==> src/rtl/mem_wb_stage_pkg.sv <==
// Shared definitions for the MEM/WB stage: load opcodes and instruction field positions.
package mem_wb_stage_pkg;

  localparam logic [5:0] OP_LB  = 6'h20;
  localparam logic [5:0] OP_LH  = 6'h21;
  localparam logic [5:0] OP_LW  = 6'h23;
  localparam logic [5:0] OP_LBU = 6'h24;
  localparam logic [5:0] OP_LHU = 6'h25;

  localparam int OPC_HI = 31;
  localparam int OPC_LO = 26;
  localparam int RT_HI  = 20;
  localparam int RT_LO  = 16;
  localparam int RD_HI  = 15;
  localparam int RD_LO  = 11;

  // R-type instructions write rd, immediate-form instructions write rt.
  function automatic logic [4:0] destReg(input logic [31:0] instr, input logic useRd);
    return useRd ? instr[RD_HI:RD_LO] : instr[RT_HI:RT_LO];
  endfunction

endpackage

==> src/rtl/mem_wb_stage_if.sv <==
// MEM -> WB bus: instruction and data coming out of MEM, register-file write port going out of WB.
interface mem_wb_stage_if #(
  parameter int COUNT_W = 11
);
  logic               valid_in;
  logic [31:0]        instr_in;
  logic [31:0]        alu_out_in;
  logic [31:0]        mem_rdata_in;
  logic               regdst_in;
  logic               wbdata_in;
  logic               regwrite_in;

  logic               valid;
  logic [31:0]        instr;
  logic               wb_en;
  logic [4:0]         wb_addr;
  logic [31:0]        wb_data;
  logic               align_err;
  logic [COUNT_W-1:0] retired;

  modport master (
    output valid_in, instr_in, alu_out_in, mem_rdata_in, regdst_in, wbdata_in, regwrite_in,
    input  valid, instr, wb_en, wb_addr, wb_data, align_err, retired
  );

  modport slave (
    input  valid_in, instr_in, alu_out_in, mem_rdata_in, regdst_in, wbdata_in, regwrite_in,
    output valid, instr, wb_en, wb_addr, wb_data, align_err, retired
  );

endinterface

==> src/rtl/mem_wb_stage_load_align.sv <==
// Sub-word load extraction: picks the addressed byte/halfword out of a memory word and extends it.
module load_align
  import mem_wb_stage_pkg::*;
#(
  parameter bit BIG_END = 1'b1
) (
  input  logic [31:0] word_i,
  input  logic [1:0]  addr_i,
  input  logic [5:0]  opcode_i,
  output logic [31:0] data_o,
  output logic        misaligned_o
);

  logic [1:0]  byteLane;
  logic        halfLane;
  logic [7:0]  byteSel;
  logic [15:0] halfSel;

  // Lanes are counted from the LSB; big-endian memory puts byte 0 in the top lane.
  assign byteLane = BIG_END ? ~addr_i : addr_i;
  assign halfLane = BIG_END ? ~addr_i[1] : addr_i[1];
  assign byteSel  = word_i[{byteLane, 3'b000} +: 8];
  assign halfSel  = word_i[{halfLane, 4'b0000} +: 16];

  always_comb begin
    data_o       = word_i;
    misaligned_o = 1'b0;
    unique case (opcode_i)
      OP_LW:  misaligned_o = (addr_i != 2'b00);
      OP_LB:  data_o = {{24{byteSel[7]}}, byteSel};
      OP_LBU: data_o = {24'h000000, byteSel};
      OP_LH: begin
        data_o       = {{16{halfSel[15]}}, halfSel};
        misaligned_o = addr_i[0];
      end
      OP_LHU: begin
        data_o       = {16'h0000, halfSel};
        misaligned_o = addr_i[0];
      end
      default: data_o = word_i;
    endcase
  end

endmodule

==> src/rtl/mem_wb_stage.sv <==
// MEM/WB pipeline register: selects write-back data and destination, and presents a registered
// register-file write port that also serves as the WB forwarding source.
module mem_wb_stage
  import mem_wb_stage_pkg::*;
#(
  parameter int COUNT_W = 11,
  parameter bit BIG_END = 1'b1
) (
  input  logic          clk,
  input  logic          rst_n,
  input  logic          stall,
  input  logic          flush,
  mem_wb_stage_if.slave bus
);

  logic [31:0]        loadData;
  logic               loadMisaligned;
  logic               misaligned;
  logic [4:0]         wbAddr_d;
  logic [31:0]        wbData_d;
  logic               wbEn_d;
  logic               alignErr_d;

  logic               valid_q;
  logic [31:0]        instr_q;
  logic               wbEn_q;
  logic [4:0]         wbAddr_q;
  logic [31:0]        wbData_q;
  logic               alignErr_q;
  logic [COUNT_W-1:0] retired_q;

  load_align #(.BIG_END(BIG_END)) uLoadAlign (
    .word_i      (bus.mem_rdata_in),
    .addr_i      (bus.alu_out_in[1:0]),
    .opcode_i    (bus.instr_in[OPC_HI:OPC_LO]),
    .data_o      (loadData),
    .misaligned_o(loadMisaligned)
  );

  // A misaligned access only matters when the instruction actually writes back load data.
  always_comb begin
    wbAddr_d   = destReg(bus.instr_in, bus.regdst_in);
    misaligned = bus.wbdata_in & loadMisaligned;
    wbData_d   = bus.wbdata_in ? loadData : bus.alu_out_in;
    wbEn_d     = bus.valid_in & bus.regwrite_in & (wbAddr_d != 5'd0) & ~misaligned;
    alignErr_d = bus.valid_in & misaligned;
  end

  // Flush beats stall; the retired counter survives flushes and only counts real instructions.
  always_ff @(posedge clk or negedge rst_n) begin
    if (!rst_n) begin
      valid_q    <= 1'b0;
      instr_q    <= '0;
      wbEn_q     <= 1'b0;
      wbAddr_q   <= '0;
      wbData_q   <= '0;
      alignErr_q <= 1'b0;
      retired_q  <= '0;
    end else if (flush) begin
      valid_q    <= 1'b0;
      instr_q    <= '0;
      wbEn_q     <= 1'b0;
      wbAddr_q   <= '0;
      wbData_q   <= '0;
      alignErr_q <= 1'b0;
    end else if (!stall) begin
      valid_q    <= bus.valid_in;
      instr_q    <= bus.instr_in;
      wbEn_q     <= wbEn_d;
      wbAddr_q   <= wbAddr_d;
      wbData_q   <= wbData_d;
      alignErr_q <= alignErr_d;
      if (bus.valid_in) begin
        retired_q <= retired_q + COUNT_W'(1);
      end
    end
  end

  assign bus.valid     = valid_q;
  assign bus.instr     = instr_q;
  assign bus.wb_en     = wbEn_q;
  assign bus.wb_addr   = wbAddr_q;
  assign bus.wb_data   = wbData_q;
  assign bus.align_err = alignErr_q;
  assign bus.retired   = retired_q;

endmodule
==> src/flat_wrapper.sv <==
// flat-port wrapper written by rule: the top's interface ports become plain ports
module mem_wb_stage_flat import mem_wb_stage_pkg::*;
#(
  parameter int COUNT_W = 11,
  parameter bit BIG_END = 1'b1
)
  (clk, rst_n, stall, flush, bus_valid_in, bus_instr_in, bus_alu_out_in, bus_mem_rdata_in, bus_regdst_in, bus_wbdata_in, bus_regwrite_in, bus_valid, bus_instr, bus_wb_en, bus_wb_addr, bus_wb_data, bus_align_err, bus_retired);
  mem_wb_stage_if #(.COUNT_W(COUNT_W)) bus_i ();
  input  logic clk;
  input  logic rst_n;
  input  logic stall;
  input  logic flush;
  input wire logic [$bits(bus_i.valid_in)-1:0] bus_valid_in;
  input wire logic [$bits(bus_i.instr_in)-1:0] bus_instr_in;
  input wire logic [$bits(bus_i.alu_out_in)-1:0] bus_alu_out_in;
  input wire logic [$bits(bus_i.mem_rdata_in)-1:0] bus_mem_rdata_in;
  input wire logic [$bits(bus_i.regdst_in)-1:0] bus_regdst_in;
  input wire logic [$bits(bus_i.wbdata_in)-1:0] bus_wbdata_in;
  input wire logic [$bits(bus_i.regwrite_in)-1:0] bus_regwrite_in;
  output wire logic [$bits(bus_i.valid)-1:0] bus_valid;
  output wire logic [$bits(bus_i.instr)-1:0] bus_instr;
  output wire logic [$bits(bus_i.wb_en)-1:0] bus_wb_en;
  output wire logic [$bits(bus_i.wb_addr)-1:0] bus_wb_addr;
  output wire logic [$bits(bus_i.wb_data)-1:0] bus_wb_data;
  output wire logic [$bits(bus_i.align_err)-1:0] bus_align_err;
  output wire logic [$bits(bus_i.retired)-1:0] bus_retired;
  assign bus_i.valid_in = bus_valid_in;
  assign bus_i.instr_in = bus_instr_in;
  assign bus_i.alu_out_in = bus_alu_out_in;
  assign bus_i.mem_rdata_in = bus_mem_rdata_in;
  assign bus_i.regdst_in = bus_regdst_in;
  assign bus_i.wbdata_in = bus_wbdata_in;
  assign bus_i.regwrite_in = bus_regwrite_in;
  assign bus_valid = bus_i.valid;
  assign bus_instr = bus_i.instr;
  assign bus_wb_en = bus_i.wb_en;
  assign bus_wb_addr = bus_i.wb_addr;
  assign bus_wb_data = bus_i.wb_data;
  assign bus_align_err = bus_i.align_err;
  assign bus_retired = bus_i.retired;
  mem_wb_stage #(.COUNT_W(COUNT_W), .BIG_END(BIG_END)) u_core (.clk(clk), .rst_n(rst_n), .stall(stall), .flush(flush), .bus(bus_i));
endmodule
==> config.mk <==
export PLATFORM = asap7
export DESIGN_NAME = mem_wb_stage_flat
export DESIGN_NICKNAME = d
export VERILOG_FILES = /design/src/rtl/mem_wb_stage_pkg.sv /design/src/rtl/mem_wb_stage_if.sv /design/src/rtl/mem_wb_stage_load_align.sv /design/src/rtl/mem_wb_stage.sv /design/src/flat_wrapper.sv
export SDC_FILE = /design/constraint.sdc
export NUM_CORES = 1
export LEC_CHECK = 0
export BUFFER_PORTS_ARGS = -buffer_cell BUFx2_ASAP7_75t_R
export CAP_MARGIN = 20
export CELL_PAD_IN_SITES_DETAIL_PLACEMENT = 2
export CELL_PAD_IN_SITES_GLOBAL_PLACEMENT = 2
export CORE_UTILIZATION = 37
export CORNER = BC
export CTS_BUF_LIST = BUFx8_ASAP7_75t_R
export CTS_CLUSTER_DIAMETER = 15
export CTS_CLUSTER_SIZE = 28
export DETAILED_ROUTE_END_ITERATION = 7
export PLACE_DENSITY = 0.94
export REMOVE_ABC_BUFFERS = 1
export SYNTH_ARGS = -nofsm -noshare
export SYNTH_HDL_FRONTEND = slang
export SYNTH_SLANG_ARGS = --single-unit
==> constraint.sdc <==
# times in ps, capacitances in fF
create_clock -name clk -period 250 [get_ports clk]
set_input_delay 62.5 -clock clk [delete_from_list [all_inputs] [get_ports clk]]
set_output_delay 62.5 -clock clk [all_outputs]
set_load 1 [all_outputs]
-- Word level (Yosys, flattened, before mapping)
Index checks and enable logic that the tools add are counted.
- flip-flop bits (word level): 83
- bits of input ports: 104
- output and inout bits: 83
- word-level logic and storage cells: 46
- add/subtract/negate cells: 1
- equal/unequal tests: 6
- shifts and indexed selects: 2
- muxes and demuxes: 16
- bitwise gates (word level): 10
- reduce and logical (&&, ||, !) cells: 4
- operators with widths (operator ; number):
    $mux W32 ; 5
    $pmux W32 S4 ; 1
    $shiftx A32 B6 Y16 ; 1
    $shiftx A32 B6 Y8 ; 1
    $eq A6 B6 Y1 const B ; 5
    $mux W5 ; 3
    $add A11 B1 Y11 const B ; 1
    $mux W1 ; 6
    $and A1 B1 Y1 ; 5
    $reduce_bool A5 Y1 ; 1
    $not A1 Y1 ; 4
    $reduce_and A3 Y1 ; 1
    $ne A2 B1 Y1 const B ; 1
    $not A2 Y2 ; 1
    $pmux W1 S2 ; 1
    $reduce_bool A2 Y1 ; 1
    $reduce_or A2 Y1 ; 1

-- Logic depth before layout (Yosys ltp)
Gate-level depths: netlist of run 1.
- depth after elaboration: 8
- mapped depth: 7
- depth with buffers taken out: 4

-- Modules after synthesis
A second synthesis of run 1 with hierarchy kept.
- cell total of the unflattened synthesis: 579
- area total of the unflattened synthesis: 76.720 um^2
- by module, submodules not included (module ; instances ; cells each ; area each (um^2) ; seq. area each (um^2)):
    mem_wb_stage ; 1 ; 483 ; 65.654 ; 31.464
    load_align ; 1 ; 96 ; 11.066 ; 0.000

-- Worst setup path before layout of run 1
Ideal clock, no wire load.
- path kind: input port to flip-flop
- start: input port bus_alu_out_in[1]
- end: register u_core.wbData_q[11] (netlist: u_core.bus.wb_data[11])
- setup time: 14.7 ps
- arrival time: 178.3 ps
- data required time: 235.3 ps
- slack: 57.0 ps
- stages: 7
- buffers on the path: 3
- cell sequence: BUFx6f > AND2x4 > AO211x2 > OA211x2 > BUFx6f > BUFx12f > OA31x2
- word-level cells in the longest chain between the ends: 6
- elaborated cells between the ends (all ways): 8
- those cells by class: 2 x shift; 4 x mux; 2 x bitwise
- RTL lines (item ; line ; source):
    from (decl) ; flat_wrapper.sv:15 ; input wire logic [$bits(bus_i.alu_out_in)-1:0] bus_alu_out_in;
    $not A1 Y1 or $not A2 Y2 (tied branches) ; mem_wb_stage_load_align.sv:21, mem_wb_stage_load_align.sv:20 ;
    $shiftx A32 B6 Y16 or $shiftx A32 B6 Y8 (tied branches) ; mem_wb_stage_load_align.sv:23, mem_wb_stage_load_align.sv:22 ;
    $pmux W32 S4 (*) ; mem_wb_stage_load_align.sv:28 ; unique case (opcode_i)
    $mux W32 (*) ; mem_wb_stage.sv:44 ; wbData_d = bus.wbdata_in ? loadData : bus.alu_out_in;
    $mux W32 (*) ; mem_wb_stage.sv:66 ; end else if (!stall) begin
    $mux W32 (*) ; mem_wb_stage.sv:59 ; end else if (flush) begin
    to (signal assigned) ; mem_wb_stage.sv:71 ; wbData_q <= wbData_d;
    to (decl) ; mem_wb_stage.sv:28 ; logic [31:0] wbData_q;
Mark *: on every way between the ends. The rest lies on a longest branch, timed or not. The select of a mux whose other input is x is not followed.
A chain may end at the register's enable or synchronous reset.

-- Final worst setup path of run 1
- start: register u_core.retired_q[1] (netlist: u_core.bus.retired[1])
- end: output port bus_retired[1]
- RTL lines (item ; line ; source):
    from (decl) ; mem_wb_stage.sv:30 ; logic [COUNT_W-1:0] retired_q;
    from (signal assigned) ; mem_wb_stage.sv:74 ; retired_q <= retired_q + COUNT_W'(1);
    to (decl) ; flat_wrapper.sv:26 ; output wire logic [$bits(bus_i.retired)-1:0] bus_retired;
No word-level cell between the ends.

==> impl_metrics.json, run 1 <==
{
  "status": "finished, final reports clean",
  "setup-violations-final": 0,
  "grt_pass1_wl_um": 3630,
  "finalCriticalPeriod_ps": 193,
  "clockRootBuffer": "BUFx8",
  "antenna_cells": 0,
  "synth-async-reset-ratio_pct": 100,
  "post-dp-hpwl_um": 1830,
  "rows": 52,
  "startpoint_type": "flop",
  "grt_usage_pct": 10.9,
  "ys_ff_latch": 83,
  "netlist_top_cells_count": "95 x INVx1, 88 x AND2x2, 83 x DFFASRHQNx1",
  "cts-hold-fix-buffers": 0,
  "r2r-start": "u_core.bus.retired[2]$_DFFE_PN0P_",
  "vias": 6496,
  "use_m4_pct": 3.93,
  "synth_area_leaders": "DFFASRHQNx1 41%, AND2x2 10%, AO21x1 9.4%, OA31x2 6.9%, AO221x1 6.1%",
  "cp.arrival_ps": 130,
  "drive_gt1_share_pct": 46.8,
  "syn_area_per_cell_um2": 0.137,
  "min_path_type": "in2async",
  "cts.clk_slew.worst_paths_ps": 13,
  "stdcell_count": 924,
  "dieArea_um2": 267,
  "fillers": 1374,
  "synth.cell_area_um2": 76.2,
  "synth-main-ff-cell": "DFFASRHQNx1",
  "critPathKind": "reg2out",
  "initial_utilization_pct": 37.9,
  "post_cts_resized": 0,
  "pre_cts_ws_ps": 31.5,
  "slew_violations": 0,
  "dr.first_iter.drc_count": 181,
  "clock_power_share_pct": 33.8,
  "yosysWarnings": 1,
  "die_height_um": 16.4,
  "areaGrowthSynthToFinish_pct": 27.4,
  "critPathLaunch": "u_core.bus.retired[1]$_DFFE_PN0P_",
  "ant_nets": 0,
  "yosysMostFrequentCell": "INVx1",
  "sw_frac_of_total_pct": 32.5,
  "cts_setup_buffers": 0,
  "yosysUniqueCellTypes": 35,
  "relSlewSlack_pct": 55.6,
  "fp.dieW_um": 16.4,
  "required_ps": 188,
  "routed_wl_um": 2390,
  "min_period_over_period_pct": 77.2,
  "port_buffers": 186,
  "worst_pin_slew_ps": 142,
  "cap_violations": 0,
  "nNetsFinal": 919,
  "cts_tree": "built",
  "max_clock_freq_mhz": 5180,
  "syn_inst": 556,
  "place_area_um2": 94.7,
  "gr-total-overflow": 0,
  "fin_skew_ps": 2.07,
  "numCtsBuffers": 9,
  "hold_viol_final": 0,
  "grt_busiest_layer": "M2",
  "wl_per_cell_um": 2.58,
  "sequentialPowerShare_pct": 35.8,
  "fin_ws_ps": 57.0,
  "power_density_nw_per_um2": 12400,
  "grt.m2_usage_pct": 23.2,
  "combPwrFrac_pct": 30.3,
  "clock_sinks": 83,
  "ir_drop_mv": 3.19,
  "stdcell_area_um2": 97.1,
  "synth_seq_area_share_pct": 41.3,
  "end_kind": "primary output",
  "place_congestion": 0.572,
  "synth_top_cell_area_share_pct": 41.3,
  "place_inst": 908,
  "cts_max_level": 3,
  "final.setup.tns_ps": 0,
  "yosys.area.top_type": "DFFASRHQNx1",
  "avgViaCountPerCell": 7.03,
  "firstDrtPassIters": 3,
  "grt_start_max_net_pins": 61,
  "p_int_w": 0.000814,
  "clk_latency_ps": 42,
  "rsz0062_at_grt": "false",
  "p_leak_nw": 48.2,
  "grt_pass1_vias": 6563,
  "core_um2": 201,
  "r2r_cells": 4,
  "gr-usage-m3_pct": 22.6,
  "path_max_fanout": 5,
  "p_switching_w": 0.000392,
  "pin_count": 187,
  "drc": 0,
  "cts_buffer_depth": 2,
  "fin_util_pct": 48.3
}
[sequential cells by signal, indices dropped and copies added (netlist names)]
signal and flops:
u_core.bus.wb_en 1, u_core.bus.wb_addr 5, u_core.bus.instr 32, u_core.bus.align_err 1
u_core.bus.valid 1, u_core.bus.wb_data 32, u_core.bus.retired 11
[metrics by stage]
| step | hold WS, ps | power (W) |
|---|---|---|
| after floorplan | 37.2 | 0.000652 |
| after global placement | 38.7 | 0.000794 |
| after detailed placement | 38.5 | 0.000805 |
| after CTS | 37.7 | 0.00121 |
| after global routing | 30.8 | 0.00124 |
| final | 29.0 | 0.00121 |
[logic make-up after synthesis]
kind of cell           Yosys count  synth area share (%)
flip-flops                      83                  41.3
AO/OA/AOI/OAI                  196                  31.0
XOR/XNOR                         8                  1.74
buffers and inverters          135                  10.1
AND/OR/NAND/NOR                133                  15.8
other                            1                0.0574
[power groups by stage]
stage / logic (W) / registers (W) / clock network (W)
after floorplan: 0.000217 / 0.000435 / 0
after global routing: 0.000383 / 0.000434 / 0.000427
after CTS: 0.000367 / 0.000432 / 0.000412
final: 0.000366 / 0.000432 / 0.000408
after global placement: 0.000357 / 0.000437 / 0
after detailed placement: 0.000365 / 0.000440 / 0
[critical path: stages, from the launching register on]
cell	delay, ps
DFFASRHQNx1	55
INVx1	16
BUFx2	17
[layer usage]
metal	up-vias	wire, µm
M7	-	0
M6	0	0
M5	0	104
M4	97	272
M3	496	1170
M2	3579	845
M1	2324	-
[cells in the final DEF (no fill, tap or decap), types with 3 or more instances in the layout]
cell type	count
DFFASRHQNx1	83
TIEHIx1	83
AO21x1	82
OA21x2	32
NAND2x1	6
OA211x2	7
AND4x1	4
AND3x1	10
AO32x1	8
NOR2x1	3
BUFx2	186
AO221x1	32
AND2x2	88
OR4x1	6
OR3x1	8
XNOR2x1	3
INVx1	96
OA31x2	24
BUFx8	12
XNOR2x2	5
OAI21x1	5
BUFx3	17
[final cells by class]
type	count	area [µm²]	share of cell area, %
Inverter	96	4.21	4.34
Sequential cell	83	31.5	32.4
Clock buffer	12	2.10	2.16
Multi-Input combinational cell	337	37.0	38.1
Tie cell	83	3.63	3.74
Tap cell	104	3.03	3.12
Clock inverter	4	0.292	0.300
Timing Repair Buffer	205	15.3	15.8
[path summary, 6_finish.rpt]
path / end / slack (ps)
hold / removal: u_core.bus.retired[10]$_DFFE_PN0P_ / 29
min in group clk: u_core.bus.valid$_DFFE_PN0P_ / 39
max in group asynchronous: u_core.bus.instr[29]$_DFFE_PN0P_ / 170
hold reg to reg: u_core.bus.valid$_DFFE_PN0P_ / 39
setup reg to reg: u_core.bus.retired[10]$_DFFE_PN0P_ / 64
setup / recovery: bus_retired[1] / 57
Power figures use the tool's default switching activity.
==> run 2: changes to the inputs <==
ABC_AREA = 1   (was default)
CORE_UTILIZATION = 34   (was 37)
PLACE_DENSITY = 0.88   (was 0.94)
clock period = 199 ps   (was 250 ps; I/O delays follow)
==> impl_metrics.json, run 2 <==
{
  "fp.dieW_um": 17.0,
  "required_ps": 149,
  "ys_ff_latch": 83,
  "clockRootBuffer": "BUFx8",
  "wirelength_m2_um": 833,
  "fillers": 1503,
  "drive_gt1_share_pct": 35.0,
  "pin_count": 187,
  "cap_violations": 0,
  "drc": 0,
  "grt_usage_pct": 9.13,
  "cts-hold-fix-buffers": 0,
  "yosysUniqueCellTypes": 30,
  "ant_nets": 0,
  "gr-total-overflow": 0,
  "final.setup.tns_ps": 0,
  "startpoint_type": "flop",
  "final_common_cell": "BUFx2",
  "cts_tree": "built",
  "hold_viol_final": 0,
  "critPathKind": "reg2out",
  "regArea_um2": 31.5,
  "rows": 55,
  "r2r_cells": 5,
  "clk_latency_ps": 41,
  "path_max_fanout": 3,
  "cts_setup_buffers": 0,
  "port_buffers": 186,
  "core_um2": 222,
  "nNetsFinal": 961,
  "cts_buffer_depth": 2,
  "syn_inst": 582,
  "rsz0062_at_grt": "false",
  "worst_pin_slew_ps": 72.0,
  "grt_start_max_net_pins": 34,
  "post-dp-hpwl_um": 1750,
  "ir_drop_mv": 4.65,
  "final_cell_mix": "186 x BUFx2, 120 x INVx1, 100 x NAND2x1",
  "fin_skew_ps": 2.14,
  "r2r-start": "u_core.bus.retired[0]$_DFFE_PN0P_",
  "post_cts_resized": 0,
  "finalCriticalPeriod_ps": 176,
  "multi_input_area_um2": 36.8,
  "firstDrtPassIters": 3,
  "synth.cell_area_um2": 76.8,
  "min_period_over_period_pct": 88.3,
  "r2r_slack_ps": 34,
  "synth-main-ff-cell": "DFFASRHQNx1",
  "relSlewSlack_pct": 77.5,
  "avgViaCountPerCell": 6.24,
  "synth-async-reset-ratio_pct": 100,
  "routed-wl-m3_um": 1020,
  "hold_slack_ps": 13.5,
  "wl_m4_um": 219,
  "synth_area_leaders": "DFFASRHQNx1 41%, NAND2x1 11%, OAI21x1 7.9%, INVx1 6.7%, AO22x1 6.3%",
  "cts.clk_slew.worst_paths_ps": 13,
  "wl_per_cell_um": 2.22,
  "setup-violations-final": 0,
  "dieArea_um2": 290,
  "initial_utilization_pct": 34.6,
  "numCtsBuffers": 9,
  "synth_top_cell_area_share_pct": 41.0,
  "cts_max_level": 3,
  "max_clock_freq_mhz": 5690,
  "clock_sinks": 83,
  "grt_pass1_vias": 6152,
  "yosys.area.top_type": "DFFASRHQNx1",
  "netlist_top_cells_count": "118 x INVx1, 100 x NAND2x1, 83 x DFFASRHQNx1",
  "die_height_um": 17.0,
  "areaGrowthSynthToFinish_pct": 29.6,
  "slew_violations": 0,
  "antenna_cells": 0,
  "cp.arrival_ps": 126,
  "power_density_nw_per_um2": 15000,
  "yosysWarnings": 1,
  "yosysMostFrequentCell": "INVx1",
  "p_leak_nw": 48.5,
  "status": "finished, final reports clean",
  "syn_area_per_cell_um2": 0.132,
  "place_congestion": 0.543,
  "min_path_type": "in2async",
  "routed_wl_um": 2160,
  "grt_pass1_wl_um": 3300,
  "end_kind": "primary output",
  "vias": 6063,
  "dr.first_iter.drc_count": 73,
  "r2r_end": "u_core.bus.retired[8]$_DFFE_PN0P_",
  "synth_seq_area_share_pct": 41.0
}
-- run 2: per-stage QoR --
step	total power, W	cell area (µm²)	util (%)	std cells	worst slack (ps)
2_1_floorplan	0.000842	77.5	-	632	-89.2
3_3_place_gp	0.00104	97.5	43.9	956	10.1
3_5_place_dp	0.00105	97.5	43.9	956	7.53
4_1_cts	0.00151	99.5	44.8	971	21.8
5_1_grt	0.00155	99.5	44.8	971	17.0
6_report	0.00149	99.5	44.8	971	23.3
-- run 2: critical path: stages, from the launching register on --
cell         delay, ps
DFFASRHQNx1         47
INVx1               19
BUFx2               18
-- run 2: cell families (layout without fill, tap and decap cells) --
| group | count (synthesis) | count (layout) | share of synthesized area [%] |
|---|---|---|---|
| buf+inv | 156 | 353 | 11.1 |
| flops | 83 | 83 | 41.0 |
| other cells | 1 | 83 | 0.0570 |
| xor+xnor | 7 | 7 | 1.46 |
| simple gates | 160 | 160 | 20.6 |
| compound gates | 175 | 175 | 25.8 |
-- run 2: how the worst max path moves through the flow --
stage | depth (start not counted) | to | slack, ps | from
2_1_floorplan | 5 | u_core.bus.retired[9]$_DFFE_PN0P_ | -89 | flush
3_3_place_gp | 8 | u_core.bus.wb_data[27]$_DFFE_PN0P_ | 10 | bus_alu_out_in[0]
3_5_place_dp | 8 | u_core.bus.wb_data[27]$_DFFE_PN0P_ | 8 | bus_alu_out_in[0]
4_1_cts | 2 | bus_retired[4] | 22 | u_core.bus.retired[4]$_DFFE_PN0P_
5_1_grt | 2 | bus_retired[4] | 17 | u_core.bus.retired[4]$_DFFE_PN0P_
6_report | 2 | bus_retired[4] | 23 | u_core.bus.retired[4]$_DFFE_PN0P_
-- run 2: metal layers --
metal | part of all wire (%) | GRT usage (%) | up-vias
M7 | 0 | 0 | -
M6 | 0 | 0 | 0
M5 | 4.0 | 2.50 | 0
M4 | 10 | 3.66 | 99
M3 | 47 | 18.4 | 343
M2 | 39 | 20.2 | 3321
M1 | - | - | 2300
-- run 2: final cells by class --
class                      count  area share (%)
timing repair buffer         214            16.8
inverter                     124            5.68
tap                          110            3.22
clock inverter                 6           0.425
multi-input combinational    342            37.0
clock buffer                   9            1.58
tie                           83            3.65
sequential                    83            31.6
-- run 2: power breakdown --
group / leakage [nW] / total, W / internal (W) / switching [W]
sequential: 8.98 / 0.000551 / 0.000516 / 0.0000343
combinational: 37.8 / 0.000481 / 0.000213 / 0.000268
clock: 1.65 / 0.000459 / 0.000219 / 0.000240
==> run 3: changes to the inputs <==
ABC_AREA = 0   (was 1)
==> impl_metrics.json, run 3 (synthesis results as in run 1) <==
{
  "antenna_cells": 0,
  "p_leak_nw": 50.3,
  "die_height_um": 17.0,
  "cap_violations": 0,
  "multi_input_area_um2": 37.0,
  "drive_gt1_share_pct": 48.1,
  "cts.clk_slew.worst_paths_ps": 13,
  "wl_per_cell_um": 2.42,
  "combPwrFrac_pct": 33.1,
  "cts_setup_buffers": 0,
  "clock_power_share_pct": 30.8,
  "numCtsBuffers": 9,
  "firstDrtPassIters": 4,
  "p_int_w": 0.000995,
  "worst_pin_slew_ps": 76.3,
  "drc": 0,
  "finalCriticalPeriod_ps": 179,
  "critPathKind": "reg2out",
  "regArea_um2": 31.5,
  "avgViaCountPerCell": 6.74,
  "critPathLaunch": "u_core.bus.retired[1]$_DFFE_PN0P_",
  "fin_util_pct": 44.9,
  "p_switching_w": 0.000482,
  "dr.first_iter.drc_count": 123,
  "relSlewSlack_pct": 76.2,
  "max_clock_freq_mhz": 5590,
  "stdcell_count": 950,
  "routed_wl_um": 2300,
  "vias": 6404,
  "place_area_um2": 97.3,
  "end_kind": "primary output",
  "sw_frac_of_total_pct": 32.7,
  "final_common_cell": "BUFx2",
  "required_ps": 149,
  "clk_latency_ps": 41,
  "status": "finished, final reports clean",
  "hold_viol_final": 0,
  "grt_start_max_net_pins": 38,
  "cts_buffer_depth": 2,
  "post_cts_resized": 0,
  "min_path_type": "in2async",
  "areaGrowthSynthToFinish_pct": 30.3,
  "post-dp-hpwl_um": 1820,
  "gr-total-overflow": 0,
  "ir_drop_mv": 4.01,
  "stdcell_area_um2": 99.3,
  "setup-violations-final": 0,
  "fin_ws_ps": 20.0,
  "clock_sinks": 83,
  "place_congestion": 0.552,
  "place_inst": 936,
  "grt_pass1_vias": 6272,
  "power_density_nw_per_um2": 14900,
  "ant_nets": 0,
  "path_max_fanout": 4,
  "rows": 55,
  "sequentialPowerShare_pct": 36.1,
  "min_period_over_period_pct": 89.9,
  "startpoint_type": "flop",
  "nNetsFinal": 941,
  "fin_skew_ps": 1.55,
  "clockRootBuffer": "BUFx8",
  "hold_slack_ps": 14.7,
  "grt_usage_pct": 9.74,
  "slew_violations": 0,
  "final_cell_mix": "186 x BUFx2, 96 x INVx1, 88 x AND2x2",
  "fp.dieW_um": 17.0,
  "wirelength_m2_um": 865,
  "wl_m4_um": 271,
  "core_um2": 221,
  "pre_cts_ws_ps": 7.89,
  "cp.arrival_ps": 129,
  "cts-hold-fix-buffers": 0,
  "grt_pass1_wl_um": 3490,
  "fillers": 1509,
  "routed-wl-m3_um": 1090,
  "rsz0062_at_grt": "false",
  "r2r-start": "u_core.bus.retired[3]$_DFFE_PN0P_",
  "initial_utilization_pct": 34.4,
  "cts_max_level": 3,
  "cts_tree": "built",
  "dieArea_um2": 288,
  "pin_count": 187,
  "port_buffers": 186
}
[run 3: cell types whose count changed in the layout (fill, tap and decap cells not counted), moves of 10 or more]
cell / change
AO22x1: -35
AOI21x1: -15
NAND2x1: -94
INVx1: -24
BUFx3: +14
NAND3x1: -10
AND2x2: +79
OA31x2: +24
OAI21x1: -47
NAND2x2: -10
AO21x1: +53
NOR2x1: -11
AO221x1: +32
[run 3: per-layer routing]
| layer | part of all wire (%) | up-vias | track usage (%) |
|---|---|---|---|
| M1 | - | 2367 | - |
| M2 | 38 | 3576 | 21.4 |
| M3 | 47 | 387 | 19.6 |
| M4 | 12 | 74 | 4.22 |
| M5 | 3.3 | 0 | 2.45 |
| M6 | 0 | 0 | 0 |
| M7 | 0 | - | 0 |
[run 3: power groups by stage]
stage	Clock (W)	Combinational (W)	Sequential [W]
after floorplan	0	0.000272	0.000547
after global placement	0	0.000485	0.000542
after detailed placement	0	0.000490	0.000544
after CTS	0.000465	0.000492	0.000534
after global routing	0.000482	0.000513	0.000537
final	0.000455	0.000489	0.000534
[run 3: final cells by class]
type | instances | share of cell area (%)
Clock buffer | 10 | 1.76
Clock inverter | 4 | 0.235
Inverter | 96 | 4.24
Multi-Input combinational cell | 337 | 37.3
Sequential cell | 83 | 31.7
Tap cell | 110 | 3.23
Tie cell | 83 | 3.66
Timing Repair Buffer | 227 | 17.9
[run 3: final timing paths]
kind                            slack [ps]                                  to  depth (start not counted)
worst min-delay path                    15    u_core.bus.instr[20]$_DFFE_PN0P_                          1
worst max register to register          28  u_core.bus.retired[10]$_DFFE_PN0P_                          4
min in group clk                        31        u_core.bus.valid$_DFFE_PN0P_                          3
worst max-delay path                    20                      bus_retired[1]                          3
worst min register to register          39        u_core.bus.valid$_DFFE_PN0P_                          1
max in group asynchronous              120    u_core.bus.instr[21]$_DFFE_PN0P_                          2
[run 3: metrics by stage]
step	power (W)	TNS, ps
final	0.00148	0
after detailed placement	0.00103	0
after global placement	0.00103	0
after CTS	0.00149	0
after global routing	0.00153	0
after floorplan	0.000819	-1362
[run 3: worst max-delay path, stage by stage (launching register included)]
cell	delay (ps)
DFFASRHQNx1	43
BUFx3	19
INVx1	10
BUFx2	15
